File: src/rtl/wb_pkg.sv
// Shared widths and the buffered-writeback entry type for the regfile write buffer.
package wb_pkg;

   localparam int WB_AW = 5;
   localparam int WB_DW = 32;

   typedef struct packed {
      logic [WB_AW-1:0] addr;
      logic [WB_DW-1:0] data;
   } wb_entry_t;

endpackage

File: src/rtl/wb_fifo.sv
// Circular buffer of pending long-latency writebacks; every slot and its valid bit
// are visible so the parent can do CAM-style register lookups.
module wb_fifo
   import wb_pkg::*;
#(
   parameter int DEPTH = 4
) (
   input  logic                     clk,
   input  logic                     rst,
   input  logic                     push,
   input  wb_entry_t                push_entry,
   input  logic                     pop,
   output wb_entry_t                entries [DEPTH],
   output logic [DEPTH-1:0]         valid,
   output logic [$clog2(DEPTH)-1:0] rd_ptr,
   output logic [$clog2(DEPTH):0]   count,
   output logic                     full
);

   localparam int PW = $clog2(DEPTH);

   logic [PW-1:0] wr_ptr;

   assign full = (count == (PW + 1)'(DEPTH));

   // NOTE: sequential state uses non-blocking assignments so every register samples pre-edge values.
   always_ff @(posedge clk or posedge rst) begin
      if (rst) begin
         wr_ptr <= '0;
         rd_ptr <= '0;
         count  <= '0;
         valid  <= '0;
      end else begin
         if (pop) begin
            valid[rd_ptr] <= 1'b0;
            rd_ptr        <= rd_ptr + PW'(1);
         end
         if (push) begin
            valid[wr_ptr] <= 1'b1;
            wr_ptr        <= wr_ptr + PW'(1);
         end
         case ({push, pop})
            2'b10:   count <= count + 1'b1;
            2'b01:   count <= count - 1'b1;
            default: count <= count;
         endcase
      end
   end

   // NOTE: the storage array is not reset; the valid vector alone decides what is live.
   always_ff @(posedge clk) begin
      if (push) entries[wr_ptr] <= push_entry;
   end

endmodule

File: src/rtl/wb_write_buffer.sv
// Owns the regfile write port: main-pipeline writes win, long-latency results queue in wb_fifo.
// Optional macro WB_BYPASS_EN enables newest-entry forwarding on rs1_fwd/rs2_fwd.
module wb_write_buffer
   import wb_pkg::*;
#(
   parameter int DEPTH      = 4,
   parameter int STARVE_MAX = 8
) (
   input  logic                   clk,
   input  logic                   rst,
   input  logic                   pipe_we,
   input  logic [WB_AW-1:0]       pipe_addr,
   input  logic [WB_DW-1:0]       pipe_data,
   input  logic                   lu_valid,
   output logic                   lu_ready,
   input  logic [WB_AW-1:0]       lu_addr,
   input  logic [WB_DW-1:0]       lu_data,
   output logic                   RegWrite,
   output logic [WB_AW-1:0]       Wt_addr,
   output logic [WB_DW-1:0]       Wt_data,
   input  logic [WB_AW-1:0]       rs1_addr,
   input  logic [WB_AW-1:0]       rs2_addr,
   input  logic [WB_AW-1:0]       rd_addr,
   output logic                   rs1_busy,
   output logic                   rs2_busy,
   output logic                   rd_busy,
   output logic [WB_DW:0]         rs1_fwd,
   output logic [WB_DW:0]         rs2_fwd,
   output logic                   stall_req,
   output logic [$clog2(DEPTH):0] count
);

   localparam int PW = $clog2(DEPTH);
   localparam int SW = $clog2(STARVE_MAX + 1);

   wb_entry_t        entries [DEPTH];
   wb_entry_t        head;
   logic [DEPTH-1:0] valid;
   logic [PW-1:0]    rd_ptr;
   logic             full;
   logic             pw, push, pop, starved;
   logic [SW-1:0]    starve_cnt;

   assign lu_ready = !full;
   // Writes to x0 complete the handshake but never occupy a slot.
   assign push     = lu_valid && lu_ready && (lu_addr != '0);
   assign pw       = pipe_we && (pipe_addr != '0) && !stall_req;
   assign pop      = !pw && (count != '0);
   assign starved  = pw && (count != '0);
   assign head     = entries[rd_ptr];

   wb_fifo #(.DEPTH(DEPTH)) u_fifo (
      .clk        (clk),
      .rst        (rst),
      .push       (push),
      .push_entry ('{addr: lu_addr, data: lu_data}),
      .pop        (pop),
      .entries    (entries),
      .valid      (valid),
      .rd_ptr     (rd_ptr),
      .count      (count),
      .full       (full)
   );

   // NOTE: every output of a combinational block gets a default first, so no latch is inferred.
   always_comb begin
      RegWrite = 1'b0;
      Wt_addr  = '0;
      Wt_data  = '0;
      if (pw) begin
         RegWrite = 1'b1;
         Wt_addr  = pipe_addr;
         Wt_data  = pipe_data;
      end else if (count != '0) begin
         RegWrite = 1'b1;
         Wt_addr  = head.addr;
         Wt_data  = head.data;
      end
   end

   always_comb begin
      rs1_busy = 1'b0;
      rs2_busy = 1'b0;
      rd_busy  = 1'b0;
      for (int i = 0; i < DEPTH; i++) begin
         if (valid[i] && rs1_addr != '0 && entries[i].addr == rs1_addr) rs1_busy = 1'b1;
         if (valid[i] && rs2_addr != '0 && entries[i].addr == rs2_addr) rs2_busy = 1'b1;
         if (valid[i] && rd_addr  != '0 && entries[i].addr == rd_addr)  rd_busy  = 1'b1;
      end
   end

`ifdef WB_BYPASS_EN
   // Walk oldest to newest so the last match, the youngest value, wins.
   always_comb begin
      logic [PW-1:0] idx;
      rs1_fwd = '0;
      rs2_fwd = '0;
      idx     = rd_ptr;
      for (int k = 0; k < DEPTH; k++) begin
         idx = rd_ptr + PW'(k);
         if (valid[idx] && rs1_addr != '0 && entries[idx].addr == rs1_addr)
            rs1_fwd = {1'b1, entries[idx].data};
         if (valid[idx] && rs2_addr != '0 && entries[idx].addr == rs2_addr)
            rs2_fwd = {1'b1, entries[idx].data};
      end
   end
`else
   assign rs1_fwd = '0;
   assign rs2_fwd = '0;
`endif

   // stall_req lasts exactly one cycle: the blocked pipe slot always drains the head.
   always_ff @(posedge clk or posedge rst) begin
      if (rst) begin
         starve_cnt <= '0;
         stall_req  <= 1'b0;
      end else begin
         starve_cnt <= starved ? starve_cnt + SW'(1) : '0;
         if (stall_req)
            stall_req <= 1'b0;
         else if (starved && starve_cnt == SW'(STARVE_MAX - 1))
            stall_req <= 1'b1;
      end
   end

   always_ff @(posedge clk) begin
      assert (rst || !(pipe_we && stall_req))
         else $error("wb_write_buffer: pipe_we asserted while stall_req is high");
   end

endmodule

File: config.mk
export PLATFORM = asap7
export DESIGN_NAME = wb_write_buffer
export DESIGN_NICKNAME = d
export VERILOG_FILES = /design/src/rtl/wb_pkg.sv /design/src/rtl/wb_fifo.sv /design/src/rtl/wb_write_buffer.sv
export SDC_FILE = /design/constraint.sdc
export NUM_CORES = 1
export LEC_CHECK = 0
export BUFFER_PORTS_ARGS = -buffer_cell BUFx2_ASAP7_75t_R
export CORE_AREA = 1.5 1.5 18.2 18.4
export CORNER = BC
export CTS_CLUSTER_SIZE = 14
export DETAILED_ROUTE_END_ITERATION = 10
export DIE_AREA = 0 0 19.7 19.9
export GPL_ROUTABILITY_DRIVEN = 0
export PLACE_DENSITY_LB_ADDON = 0.08
export SLEW_MARGIN = 25
export SYNTH_ARGS = -nofsm -noshare
export SYNTH_HDL_FRONTEND = slang
export SYNTH_HIERARCHICAL = 1
export SYNTH_MINIMUM_KEEP_SIZE = 0
export SYNTH_SLANG_ARGS = --single-unit
File: constraint.sdc
# times in ps, capacitances in fF
create_clock -name clk -period 230 [get_ports clk]
set_input_delay 46 -clock clk [delete_from_list [all_inputs] [get_ports clk]]
set_output_delay 46 -clock clk [all_outputs]
set_load 2 [all_outputs]
==> impl_results.md, run 1 <==
- Minimum period implied by the final worst setup slack: between 200 and 300 ps
- Final worst path period share: 128%
- CP max-delay cell: DFFASRHQNx1_ASAP7_75t_R
- Post-synth top area share: between 30% and 40%
- Category of the worst setup path launch point: flip-flop
- Gate power share: roughly 55%
- Net load switching power: between 0.002 and 0.003 W
- Count of state elements after synthesis: roughly 160
- Total buffers and inverters traversed by the critical path: 6
- Row cnt: 62
- Critical path cell sequence: BUFx3, INVx4, BUFx12f, BUFx6f, NAND2x1, OA211x2, INVx1, AO32x1, BUFx3
- Die H: 19.9 um
- First drt pass iteration count: 4
- Share of cells above drive strength 1: between 40% and 50%
- Proportion of synthesized flip-flops having asynchronous set or reset: around 10%
- Antenna Violating Nets Remaining: 0
- Arrival time at the worst endpoint: 247 ps
- Vias in the first global route: ~9600
- Instance count after placement with tap cells included: roughly 1500
- Global-route wire length before repair: 4950 um
- Worst reg2reg path startpoint: u_fifo/count[0]
- Post-layout instance count excluding filler cells: around 1600
- Full die area: 392 sq um
- Via density: between 6 and 7
- Violations in the final reports: negative setup slack
- Total via count after detailed routing: ~10000
- Critical path type: flip-flop to output port
- Beginning of the worst hold path: lu_data[15]
- Final global-route overflow total: 0
- Cell depth of the worst flop-to-flop path: 10
- Status: finished with violations
- Normalized max-slew margin: roughly 74%
- Layout Area Growth over Synthesis: 19.4%
- Data required, critical path: around 180 ps
- Proportion of synthesized chip area in sequential cells: 35.3%
- Worst-path clk slew: about 14 ps
- Post-detailed-route wirelength per cell: approximately 2.1 um
- Setup Viol. Count Final: 41
- Number of CTS-inserted buffers: 17
- Worst hold slack across all endpoints: 1.90 ps
- CP Max Fanout: 8
- Net switching fraction of the power: roughly a third
- Syn avg cell area: 0.116 sq um
- Number of H-tree levels: 4
- Number of remaining DRC errors: 0
- CTS tree: done
- Global-route usage over all layers: about 10%
- Top cells by count, synth: 242 x INVx1_ASAP7_75t_R, 169 x AO21x1_ASAP7_75t_R, 148 x DFFHQNx1_ASAP7_75t_R
- Total Power: ~0.008 W
- Post-Route WL: 3240 um
- Final-layout fill cell count: between 1500 and 2000
- Half-perimeter wire length after placement: 2260 um
- Count of clock tree sinks: 164
- Slew at the pin closest to its max-slew limit: between 80 and 90 ps
- Cell accounting for the most synthesized area: DFFHQNx1_ASAP7_75t_R
- Final Hold Fails: 0
- Pin count of the biggest net entering global routing: 38
- Total of buffers placed on input and output ports: 138
- Yosys warnings: 33
- Cell leakage power: between 100 and 150 nW
- Clock network fraction of design power: between 15 and 20%
- Top cells by area, synth: DFFHQNx1_ASAP7_75t_R 31%, AO21x1_ASAP7_75t_R 11%, INVx1_ASAP7_75t_R 7.6%
- Cell occurring most often along the worst timing path: BUFx3_ASAP7_75t_R
- Worst supply voltage drop on vdd: between 15000 and 20000 uV
- Cell Int Power: around 0.0051 W
- Effective utilization at floorplan: between 40% and 50%
- Fin Clk Skew: around 4.4 ps
- Number of nets in the layout: 1522
- N_diodes: 0
- Count of cells along the worst hold path: 2
- Flip-flop cell with the highest count after synthesis: DFFHQNx1_ASAP7_75t_R
- PnR worst setup slack: -63.5 ps
- Unrepaired setup endpoints after global routing: yes
- Core area: ~280 sq um
- Core utilization of the finished layout: 59.6%
- Flop-to-flop setup slack: around 7.5 ps
- Slew Limit Fails: 0
- Post-synthesis instance area: 139 sq um
- Max-cap check violation count: 0
- Dominant cell by count in the synthesized netlist: INVx1_ASAP7_75t_R
- Endpoint kind of the worst setup timing path: output port
- Summed negative setup slack over all endpoints: -2324 ps
- Power per cell area: about 47000 mW/mm^2
- Unique cell type count in the Yosys netlist: 36
- Worst hold-check path type: input port to flip-flop
- Width of the chip: between 15 and 20 um
- Total I/O pin count: a little over 200
- Clock network latency to the later pin of the worst-skew pair: around 63 ps
- End point of the worst hold path: u_fifo/entries[89]
- Maximum count of clock buffers along a single path: 2
- Family with the most delay on the worst path: buffers and inverters
- Cell at the root of the clock tree: BUFx4_ASAP7_75t_R
- Reg-to-reg critical path endpoint: u_fifo/count[2]
- Synthesized netlist cell count: between 1000 and 1500
- Maximum clock frequency: approximately 3400 MHz
- Sequential group share of total power: between 20% and 30%
- Count of routing violations after the opening detailed-route iteration: approximately 210
- Largest stage delay on the critical path: 49 ps
[power by group through the flow]
stage	Clock (W)	Combinational [W]	Sequential [W]
floorplan	0	0.00340	0.00234
global placement	0	0.00391	0.00235
detailed placement	0	0.00391	0.00236
CTS	0.00118	0.00427	0.00233
global route	0.00121	0.00447	0.00235
finish	0.00117	0.00427	0.00233
[flip-flops by register name (all words and copies together), names as in the netlist]
signal          cells
u_fifo/wr_ptr       2
u_fifo/valid        4
starve_cnt          4
stall_req           1
u_fifo/entries    148
u_fifo/rd_ptr       2
u_fifo/count        3
[worst max path at each step]
stage                     start         endpoint  depth (start not counted)
6_report       u_fifo/rd_ptr[1]      Wt_data[29]                          9
5_1_grt        u_fifo/rd_ptr[1]      Wt_data[13]                          8
4_1_cts        u_fifo/rd_ptr[1]      Wt_data[29]                          9
3_5_place_dp       pipe_addr[2]      Wt_data[10]                          6
3_3_place_gp   u_fifo/rd_ptr[1]      Wt_data[29]                          8
2_1_floorplan   u_fifo/count[0]  u_fifo/count[2]                         10
[cells in the final DEF (no fill, tap or decap), types with 41 or more instances in the layout]
| master | Yosys | final |
|---|---|---|
| AND4x1_ASAP7_75t_R | 51 | 51 |
| BUFx3_ASAP7_75t_R | 20 | 72 |
| AO21x1_ASAP7_75t_R | 169 | 169 |
| NAND2x1_ASAP7_75t_R | 41 | 41 |
| AND2x2_ASAP7_75t_R | 82 | 70 |
| NOR2x1_ASAP7_75t_R | 76 | 76 |
| DFFHQNx1_ASAP7_75t_R | 148 | 148 |
| BUFx2_ASAP7_75t_R | 105 | 149 |
| TIELOx1_ASAP7_75t_R | 1 | 66 |
| XNOR2x2_ASAP7_75t_R | 62 | 62 |
| INVx1_ASAP7_75t_R | 242 | 217 |
[repair_timing]
item | 4_1_cts | 5_1_grt
gates resized for setup | 83 | 17
pin swaps | 14 | 5
setup endpoints to repair | 41 | 42
setup buffers | 20 | 3
hold buffers | 31 | 2
cloned | 8 | 0
endpoints found under the hold margin | 57 | 2
[area by class of cell]
type	instances	area, sq um	share of cell area (%)
Sequential cell	164	49.2	29.6
Timing Repair inverter	1	0.0875	0.0526
Tie cell	82	3.59	2.15
Timing Repair Buffer	262	23.6	14.2
Tap cell	124	3.62	2.17
Inverter	246	11.2	6.75
Multi-Input combinational cell	655	67.6	40.6
Clock buffer	22	5.19	3.12
Clock inverter	10	2.35	1.41
[logic make-up (layout without fill, tap and decap cells)]
group                     count (synthesis)  after routing  share of synthesized area (%)
and+or+nand+nor                         314            314                           20.7
AOI/OAI and AO/OA                       277            277                           19.9
other                                     3             82                         0.0941
buffers and inverters                   385            541                           16.6
DFF                                     164            164                           35.3
xor gates and xnor gates                 64             64                           7.36
[layer usage]
layer,vias to the layer above,GRT usage (%),wire length (um)
M1,4148,-,-
M2,5503,23.2,1350
M3,589,19.6,1490
M4,142,2.35,257
M5,0,2.66,139
M6,0,0,0
M7,-,0,0
[per-stage QoR]
step	setup slack, ps	instance area, sq um
6_report	-63.5	166
3_3_place_gp	-5.75	151
2_1_floorplan	2.89	143
4_1_cts	-64.8	166
3_5_place_dp	-7.04	151
5_1_grt	-73.1	166
Note: power is estimated with default switching activity, not from simulation.
==> run 2: changes to the inputs <==
--- a/config.mk
+++ b/config.mk
@@ -6,11 +6,11 @@
 export NUM_CORES = 1
 export LEC_CHECK = 0
 export BUFFER_PORTS_ARGS = -buffer_cell BUFx2_ASAP7_75t_R
-export CORE_AREA = 1.5 1.5 18.2 18.4
+export CORE_AREA = 1.5 1.5 16.8 17
 export CORNER = BC
 export CTS_CLUSTER_SIZE = 14
 export DETAILED_ROUTE_END_ITERATION = 10
-export DIE_AREA = 0 0 19.7 19.9
+export DIE_AREA = 0 0 18.3 18.5
 export GPL_ROUTABILITY_DRIVEN = 0
 export PLACE_DENSITY_LB_ADDON = 0.08
 export SLEW_MARGIN = 25
==> constraint.sdc (replaced) <==
# times in ps, capacitances in fF
create_clock -name clk -period 350 [get_ports clk]
set_input_delay 70 -clock clk [delete_from_list [all_inputs] [get_ports clk]]
set_output_delay 70 -clock clk [all_outputs]
set_load 2 [all_outputs]
==> run 2 against run 1 <==
Against the previous run: the run now ends clean; sequential power fell by 34%; non-clock buffer count fell by 102; clock power fell by 40%; cell count fell by 7.3%; setup slack improved by 69 ps; design area fell by 8.3%; first-iteration DRC count fell by 1.5%; via count fell by 4.7%; combinational power fell by 43%; clock skew fell by 0.75 ps; register-to-register slack improved by 84 ps; sequential share of layout area rose by 2.7 points; critical path type unchanged; highest routed layer unchanged.
==> impl_results.md, run 2 (synthesis gave the netlist of run 1 again) <==
- Row cnt: 56 (-9.7%)
- Total of buffers placed on input and output ports: 138 (unchanged)
- Count of routing violations after the opening detailed-route iteration: 203 (-1.5%)
- Critical path type: flip-flop to output port
- Hold-fix buffers at CTS: 0 (-100%)
- Clock network fraction of design power: 14.9% (-0.2 points)
- Critical path cell sequence: INVx2, BUFx6f, AND2x2, AO21x1, OR2x2, AO32x2, BUFx2
- Worst reg2reg path startpoint: u_fifo/count[0]
- Data required, critical path: 280 ps (+96 ps)
- First drt pass iteration count: 4 (unchanged)
- Slew at the pin closest to its max-slew limit: 118 ps (+35.4 ps)
- Vias in the first global route: 9138 (-4.8%)
- Summed negative setup slack over all endpoints: 0 ps (+2324 ps)
- Final Hold Fails: 0 (unchanged)
- Number of H-tree levels: 4 (unchanged)
- Total I/O pin count: 205 (unchanged)
- Total Power: 0.00468 W (-40%)
- Final global-route overflow total: 0 (unchanged)
- Effective utilization at floorplan: 60.3% (+10 points)
- Full die area: 339 sq um (-14%)
- Fin Clk Skew: 3.69 ps (-0.747 ps)
- Cell Int Power: 0.00303 W (-41%)
- Die H: 18.5 um (-7.0%)
- Minimum period implied by the final worst setup slack: roughly 340 ps
- Cell leakage power: 92.4 nW (-12%)
- Layout Area Growth over Synthesis: 9.49%
- Number of nets in the layout: 1419 (-6.8%)
- Most common library cell in the layout ignoring fill and taps: INVx1_ASAP7_75t_R
- Arrival time at the worst endpoint: 275 ps (+27 ps)
- Top Registers: u_fifo/entries (148), starve_cnt (4), u_fifo/valid (4)
- Largest stage delay on the critical path: 50 ps (about the same)
- Number of CTS-inserted buffers: 17 (unchanged)
- Total via count after detailed routing: 9899 (-4.7%)
- Global-route wire length before repair: 4580 um (-7.4%)
- Unrepaired setup endpoints after global routing: no
- Status: finished clean
- Global-route usage over all layers: 10.3% (+0.43 points)
- Post-layout instance count excluding filler cells: 1451 (-7.3%)
- Endpoint kind of the worst setup timing path: output port
- Cell at the root of the clock tree: BUFx4_ASAP7_75t_R
- Maximum count of clock buffers along a single path: 2 (unchanged)
- Flop-to-flop setup slack: 92 ps (+84 ps)
- Max-cap check violation count: 0 (unchanged)
- Setup Viol. Count Final: 0 (-100%)
- Category of the worst setup path launch point: flip-flop
- Width of the chip: 18.3 um (-7.1%)
- Sequential group share of total power: 32.6% (+2.7 points)
- Max FFs per register: 148 (unchanged)
- Core area: 231 sq um (-17%)
- Count of clock tree sinks: 164 (unchanged)
- Instance count after placement with tap cells included: 1415 (-3.9%)
- Maximum clock frequency: 2900 MHz
- Clock network latency to the later pin of the worst-skew pair: 62 ps (about the same)
- Post-Route WL: 2940 um (-9.1%)
- CP max-delay cell: DFFASRHQNx1_ASAP7_75t_R
- CTS tree: done
- Half-perimeter wire length after placement: 2030 um (-10%)
- Share of cells above drive strength 1: 35.5% (-6.3 points)
- Gate power share: 52.5% (-2.5 points)
- N_diodes: 0 (unchanged)
- Reg-to-reg critical path endpoint: u_fifo/wr_ptr[1]
- Largest register by flop count: u_fifo/entries
- Cell depth of the worst flop-to-flop path: 8 (-2)
- Number of remaining DRC errors: 0 (unchanged)
- Number of gates resized after cts: 0 (-100%)
- Post-detailed-route wirelength per cell: 2.03 um (-1.8%)
- Net load switching power: 0.00165 W (-38%)
- Worst supply voltage drop on vdd: 10300 uV (-43%)
- Net switching fraction of the power: 35.2% (+0.81 points)
- Most used cells in the layout excluding fill and tap cells: 241 x INVx1_ASAP7_75t_R, 169 x AO21x1_ASAP7_75t_R, 148 x DFFHQNx1_ASAP7_75t_R
- Worst-path clk slew: 14 ps (about the same)
- Final worst path period share: between 90% and 100%
- Slew Limit Fails: 0 (unchanged)
- Pin count of the biggest net entering global routing: 61 (+61%)
- CP Max Fanout: 54 (+46)
- Via density: 6.82 (+2.9%)
- Antenna Violating Nets Remaining: 0 (unchanged)
- Power per cell area: 30600 mW/mm^2 (-34%)
- Worst hold-check path type: input port to asynchronous set/reset pin
- Normalized max-slew margin: 63.0% (-11 points)
run 2: changes by cell type in the layout (fill, tap and decap cells not counted), sizes merged:
cell,change
BUF,-104
INV,+3
CKINVDC,-2
run 2: stage by stage:
| step | util [%] | setup slack [ps] | cell area [sq um] | hold slack (ps) |
|---|---|---|---|---|
| after floorplan | - | 97.2 | 143 | 41.2 |
| after global placement | 63.1 | 50.6 | 146 | 43.6 |
| after detailed placement | 63.1 | 48.3 | 146 | 43.8 |
| after CTS | 66.0 | 9.24 | 153 | 9.92 |
| after global routing | 66.1 | 0.437 | 153 | 10.3 |
| final | 66.1 | 5.23 | 153 | 12.3 |
run 2: worst max-delay path, delay by kind of cell, from the launching register on:
kind | cells | cell delay, ps
AND/OR/NAND/NOR | 2 | 46
buffers and inverters | 3 | 57
flip-flops | 1 | 50
AO/OA/AOI/OAI | 2 | 42
run 2: layout make-up:
type	instances	area, sq um
Fill cell	1349	78.4
Multi-Input combinational cell	655	66.8
Sequential cell	164	49.2
Timing Repair Buffer	160	12.4
Inverter	246	10.8
Clock buffer	20	4.36
Tie cell	82	3.59
Tap cell	112	3.27
Clock inverter	12	2.11
run 2: power groups by stage:
| stage | Clock (W) | Sequential (W) | Combinational, W |
|---|---|---|---|
| finish | 0.000697 | 0.00153 | 0.00245 |
| global route | 0.000721 | 0.00154 | 0.00257 |
| CTS | 0.000700 | 0.00153 | 0.00245 |
| detailed placement | 0 | 0.00155 | 0.00243 |
| global placement | 0 | 0.00155 | 0.00242 |
| floorplan | 0 | 0.00154 | 0.00223 |
run 2: what timing repair did:
action | 4_1_cts | 5_1_grt
pin swaps | 1 | 0
setup endpoints to repair | 21 | 7
setup buffers | 3 | 1
run 2: per-layer routing:
metal	up-vias	global-route usage [%]	routed length (um)
M6	0	0	0
M7	-	0	0
M4	122	2.76	278
M2	5219	23.8	1170
M5	0	3.22	122
M1	3942	-	-
M3	616	20.3	1370
run 2: how the worst max path moves through the flow:
stage	slack, ps	from	to	cells past startpoint
2_1_floorplan	97	pipe_addr[2]	Wt_data[10]	6
3_3_place_gp	51	pipe_addr[2]	Wt_data[11]	6
3_5_place_dp	48	pipe_addr[2]	Wt_data[21]	7
4_1_cts	9	u_fifo/rd_ptr[1]	Wt_addr[2]	7
5_1_grt	0.4	u_fifo/rd_ptr[1]	Wt_data[7]	7
6_report	5	u_fifo/rd_ptr[1]	Wt_data[7]	7
==> run 3: changes to the inputs <==
--- a/config.mk
+++ b/config.mk
@@ -6,11 +6,12 @@
 export NUM_CORES = 1
 export LEC_CHECK = 0
 export BUFFER_PORTS_ARGS = -buffer_cell BUFx2_ASAP7_75t_R
-export CORE_AREA = 1.5 1.5 16.8 17
+export CORE_AREA = 1.5 1.5 16.5 16.7
 export CORNER = BC
+export CTS_BUF_LIST = BUFx8_ASAP7_75t_R
 export CTS_CLUSTER_SIZE = 14
 export DETAILED_ROUTE_END_ITERATION = 10
-export DIE_AREA = 0 0 18.3 18.5
+export DIE_AREA = 0 0 18 18.2
 export GPL_ROUTABILITY_DRIVEN = 0
 export PLACE_DENSITY_LB_ADDON = 0.08
 export SLEW_MARGIN = 25
==> run 3 against run 2 <==
Against the previous run: design area is 1.0% lower; routed wire length is 4.1% lower; clock-buffer cell count is 1 lower; first-iteration DRC count stayed put; combinational power hardly changed; critical path depth stayed put; via count is 1.8% lower; fmax is 0.50% higher; die area is 3.2% lower; hold slack better by 14 ps; sequential share of layout area is 0.33 points higher; sequential power hardly changed.
==> impl_results.md, run 3 (synthesis gave the netlist of run 1 again) <==
- Maximum clock frequency: 2920 MHz (+0.50%)
- Net switching fraction of the power: 35.6% (+0.35 points)
- First drt pass iteration count: 4 (unchanged)
- Worst reg2reg path startpoint: u_fifo/count[0]
- Count of routing violations after the opening detailed-route iteration: 203 (unchanged)
- Worst hold-check path type: input port to asynchronous set/reset pin
- Width of the chip: 18 um (-1.6%)
- Total I/O pin count: 205 (unchanged)
- Clock network fraction of design power: 12.3% (-2.6 points)
- Arrival time at the worst endpoint: 273 ps (-2 ps)
- Final global-route overflow total: 0 (unchanged)
- Half-perimeter wire length after placement: 2000 um (-1.2%)
- Normalized max-slew margin: 65.2% (+2.2 points)
- Count of clock tree sinks: 164 (unchanged)
- Final worst path period share: 98.0% (-0.49 points)
- Share of cells above drive strength 1: 35.4% (-0.097 points)
- Cell at the root of the clock tree: BUFx8_ASAP7_75t_R
- Total via count after detailed routing: 9720 (-1.8%)
- Total of buffers placed on input and output ports: 138 (unchanged)
- Full die area: 328 sq um (-3.2%)
- Data required, critical path: 280 ps (about the same)
- Clock network latency to the later pin of the worst-skew pair: 49 ps (-13 ps)
- Endpoint kind of the worst setup timing path: output port
- Number of nets in the layout: 1418 (-0.070%)
- Layout Area Growth over Synthesis: 8.38%
- N_diodes: 0 (unchanged)
- Most common library cell in the layout ignoring fill and taps: INVx1_ASAP7_75t_R
- Post-Route WL: 2820 um (-4.1%)
- Maximum count of clock buffers along a single path: 2 (unchanged)
- Global-route wire length before repair: 4350 um (-5.0%)
- Flop-to-flop setup slack: 70 ps (-22 ps)
- Worst setup endpoint: Wt_data[7]
- Category of the worst setup path launch point: flip-flop
- Worst-path clk slew: 15 ps (about the same)
- Net load switching power: 0.00161 W (-2.0%)
- First element of the critical path: u_fifo/rd_ptr[1]
- Gate power share: 54.0% (+1.5 points)
- Global-route usage over all layers: 10.2% (-0.086 points)
- Effective utilization at floorplan: 62.8% (+2.4 points)
- Number of CTS-inserted buffers: 17 (unchanged)
- Minimum period implied by the final worst setup slack: 343 ps (-1.73 ps)
- Final Hold Fails: 0 (unchanged)
- Row cnt: 55 (-1.8%)
- Summed negative setup slack over all endpoints: 0 ps (unchanged)
- Cell Int Power: 0.00292 W (-3.5%)
- Total Power: 0.00454 W (-3.0%)
- Worst supply voltage drop on vdd: 9220 uV (-10%)
- CTS tree: done
- Cell depth of the worst flop-to-flop path: 6 (-2)
- Reg-to-reg critical path endpoint: u_fifo/entries[43]
- Status: finished clean
- Sequential group share of total power: 33.7% (+1.1 points)
- Number of remaining DRC errors: 0 (unchanged)
- Setup Viol. Count Final: 0 (unchanged)
- Pin count of the biggest net entering global routing: 52 (-15%)
- Slew Limit Fails: 0 (unchanged)
- Critical path type: flip-flop to output port
- Unrepaired setup endpoints after global routing: no
- Core area: 222 sq um (-3.9%)
- Max-cap check violation count: 0 (unchanged)
- Slew at the pin closest to its max-slew limit: 111 ps (-7.11 ps)
- CP Max Fanout: 45 (-17%)
- Number of H-tree levels: 4 (unchanged)
- Post-detailed-route wirelength per cell: 1.95 um (-3.8%)
- Max FFs per register: 148 (unchanged)
- Cell leakage power: 91.1 nW (-1.4%)
- Largest register by flop count: u_fifo/entries
- Antenna Violating Nets Remaining: 0 (unchanged)
- Via density: 6.72 (-1.5%)
- Top Registers: u_fifo/entries (148), starve_cnt (4), u_fifo/valid (4)
- Vias in the first global route: 8944 (-2.1%)
- Power per cell area: 30000 mW/mm^2 (-2.0%)
- Fin Clk Skew: 4.57 ps (+0.883 ps)
- Die H: 18.2 um (-1.6%)
- Most used cells in the layout excluding fill and tap cells: 241 x INVx1_ASAP7_75t_R, 169 x AO21x1_ASAP7_75t_R, 148 x DFFHQNx1_ASAP7_75t_R
-- run 3: cell count changes in the layout (fill, tap and decap cells not counted) --
cell	previous run	this run
BUFx8_ASAP7_75t_R	0	19
BUFx10_ASAP7_75t_R	16	0
BUFx3_ASAP7_75t_R	15	11
BUFx24_ASAP7_75t_R	2	0
BUFx6f_ASAP7_75t_R	7	9
CKINVDCx5p33_ASAP7_75t_R	3	1
INVx4_ASAP7_75t_R	0	2
INVx5_ASAP7_75t_R	3	1
BUFx4f_ASAP7_75t_R	1	0
INVx2_ASAP7_75t_R	4	5
INVx6_ASAP7_75t_R	3	4
-- run 3: cell type report --
class | count | area (sq um)
Clock inverter | 12 | 1.62
Multi-Input combinational cell | 655 | 66.8
Tap cell | 110 | 3.21
Inverter | 246 | 10.8
Fill cell | 1261 | 71.0
Clock buffer | 19 | 3.32
Sequential cell | 164 | 49.2
Timing Repair Buffer | 159 | 12.4
Tie cell | 82 | 3.59
-- run 3: per-layer routing --
metal  vias to the layer above  GRT usage, %  routed length (um)
M7                           -             0                   0
M1                        3939             -                   -
M3                         591          20.2                1310
M4                         138          2.44                 253
M2                        5052          23.6                1130
M5                           0          3.38                 132
M6                           0             0                   0
-- run 3: power by group through the flow --
stage,combinational (W),sequential [W],clock [W]
final,0.00245,0.00153,0.000558
after global routing,0.00257,0.00154,0.000581
after CTS,0.00245,0.00153,0.000562
after detailed placement,0.00244,0.00155,0
after global placement,0.00242,0.00155,0
after floorplan,0.00223,0.00154,0
-- run 3: worst min-delay path by stage --
stage / start / endpoint / slack [ps] / cells after the start
2_1_floorplan: starve_cnt[3] / stall_req / 41 / 1
3_3_place_gp: starve_cnt[3] / stall_req / 43 / 1
3_5_place_dp: starve_cnt[3] / stall_req / 44 / 1
4_1_cts: rst / stall_req / 26 / 2
5_1_grt: rst / starve_cnt[0] / 26 / 2
6_report: rst / stall_req / 27 / 2
-- run 3: what timing repair did --
item | 4_1_cts | 5_1_grt
endpoints found under the setup margin | 0 | 16
hold buffers | 0 | 0
setup buffers | 0 | 2
resized for setup | 0 | 1
-- run 3: critical path, cell delays in order, from the launching register on --
cell and delay [ps]:
DFFASRHQNx1_ASAP7_75t_R 51, INVx2_ASAP7_75t_R 15, BUFx4_ASAP7_75t_R 38, AND2x2_ASAP7_75t_R 31, AO21x1_ASAP7_75t_R 15, OR2x2_ASAP7_75t_R 16
AO32x2_ASAP7_75t_R 26, BUFx2_ASAP7_75t_R 16
-- run 3: through the flow --
stage / utilization, % / hold slack [ps] / cell area [sq um] / setup WS (ps) / cells
floorplan: - / 41.2 / 143 / 97.2 / 1286
global placement: 65.7 / 43.5 / 146 / 43.6 / 1414
detailed placement: 65.7 / 43.9 / 146 / 41.0 / 1414
CTS: 67.9 / 25.8 / 151 / 7.36 / 1445
global route: 68.0 / 26.3 / 151 / 1.19 / 1447
finish: 68.0 / 26.5 / 151 / 6.96 / 1447
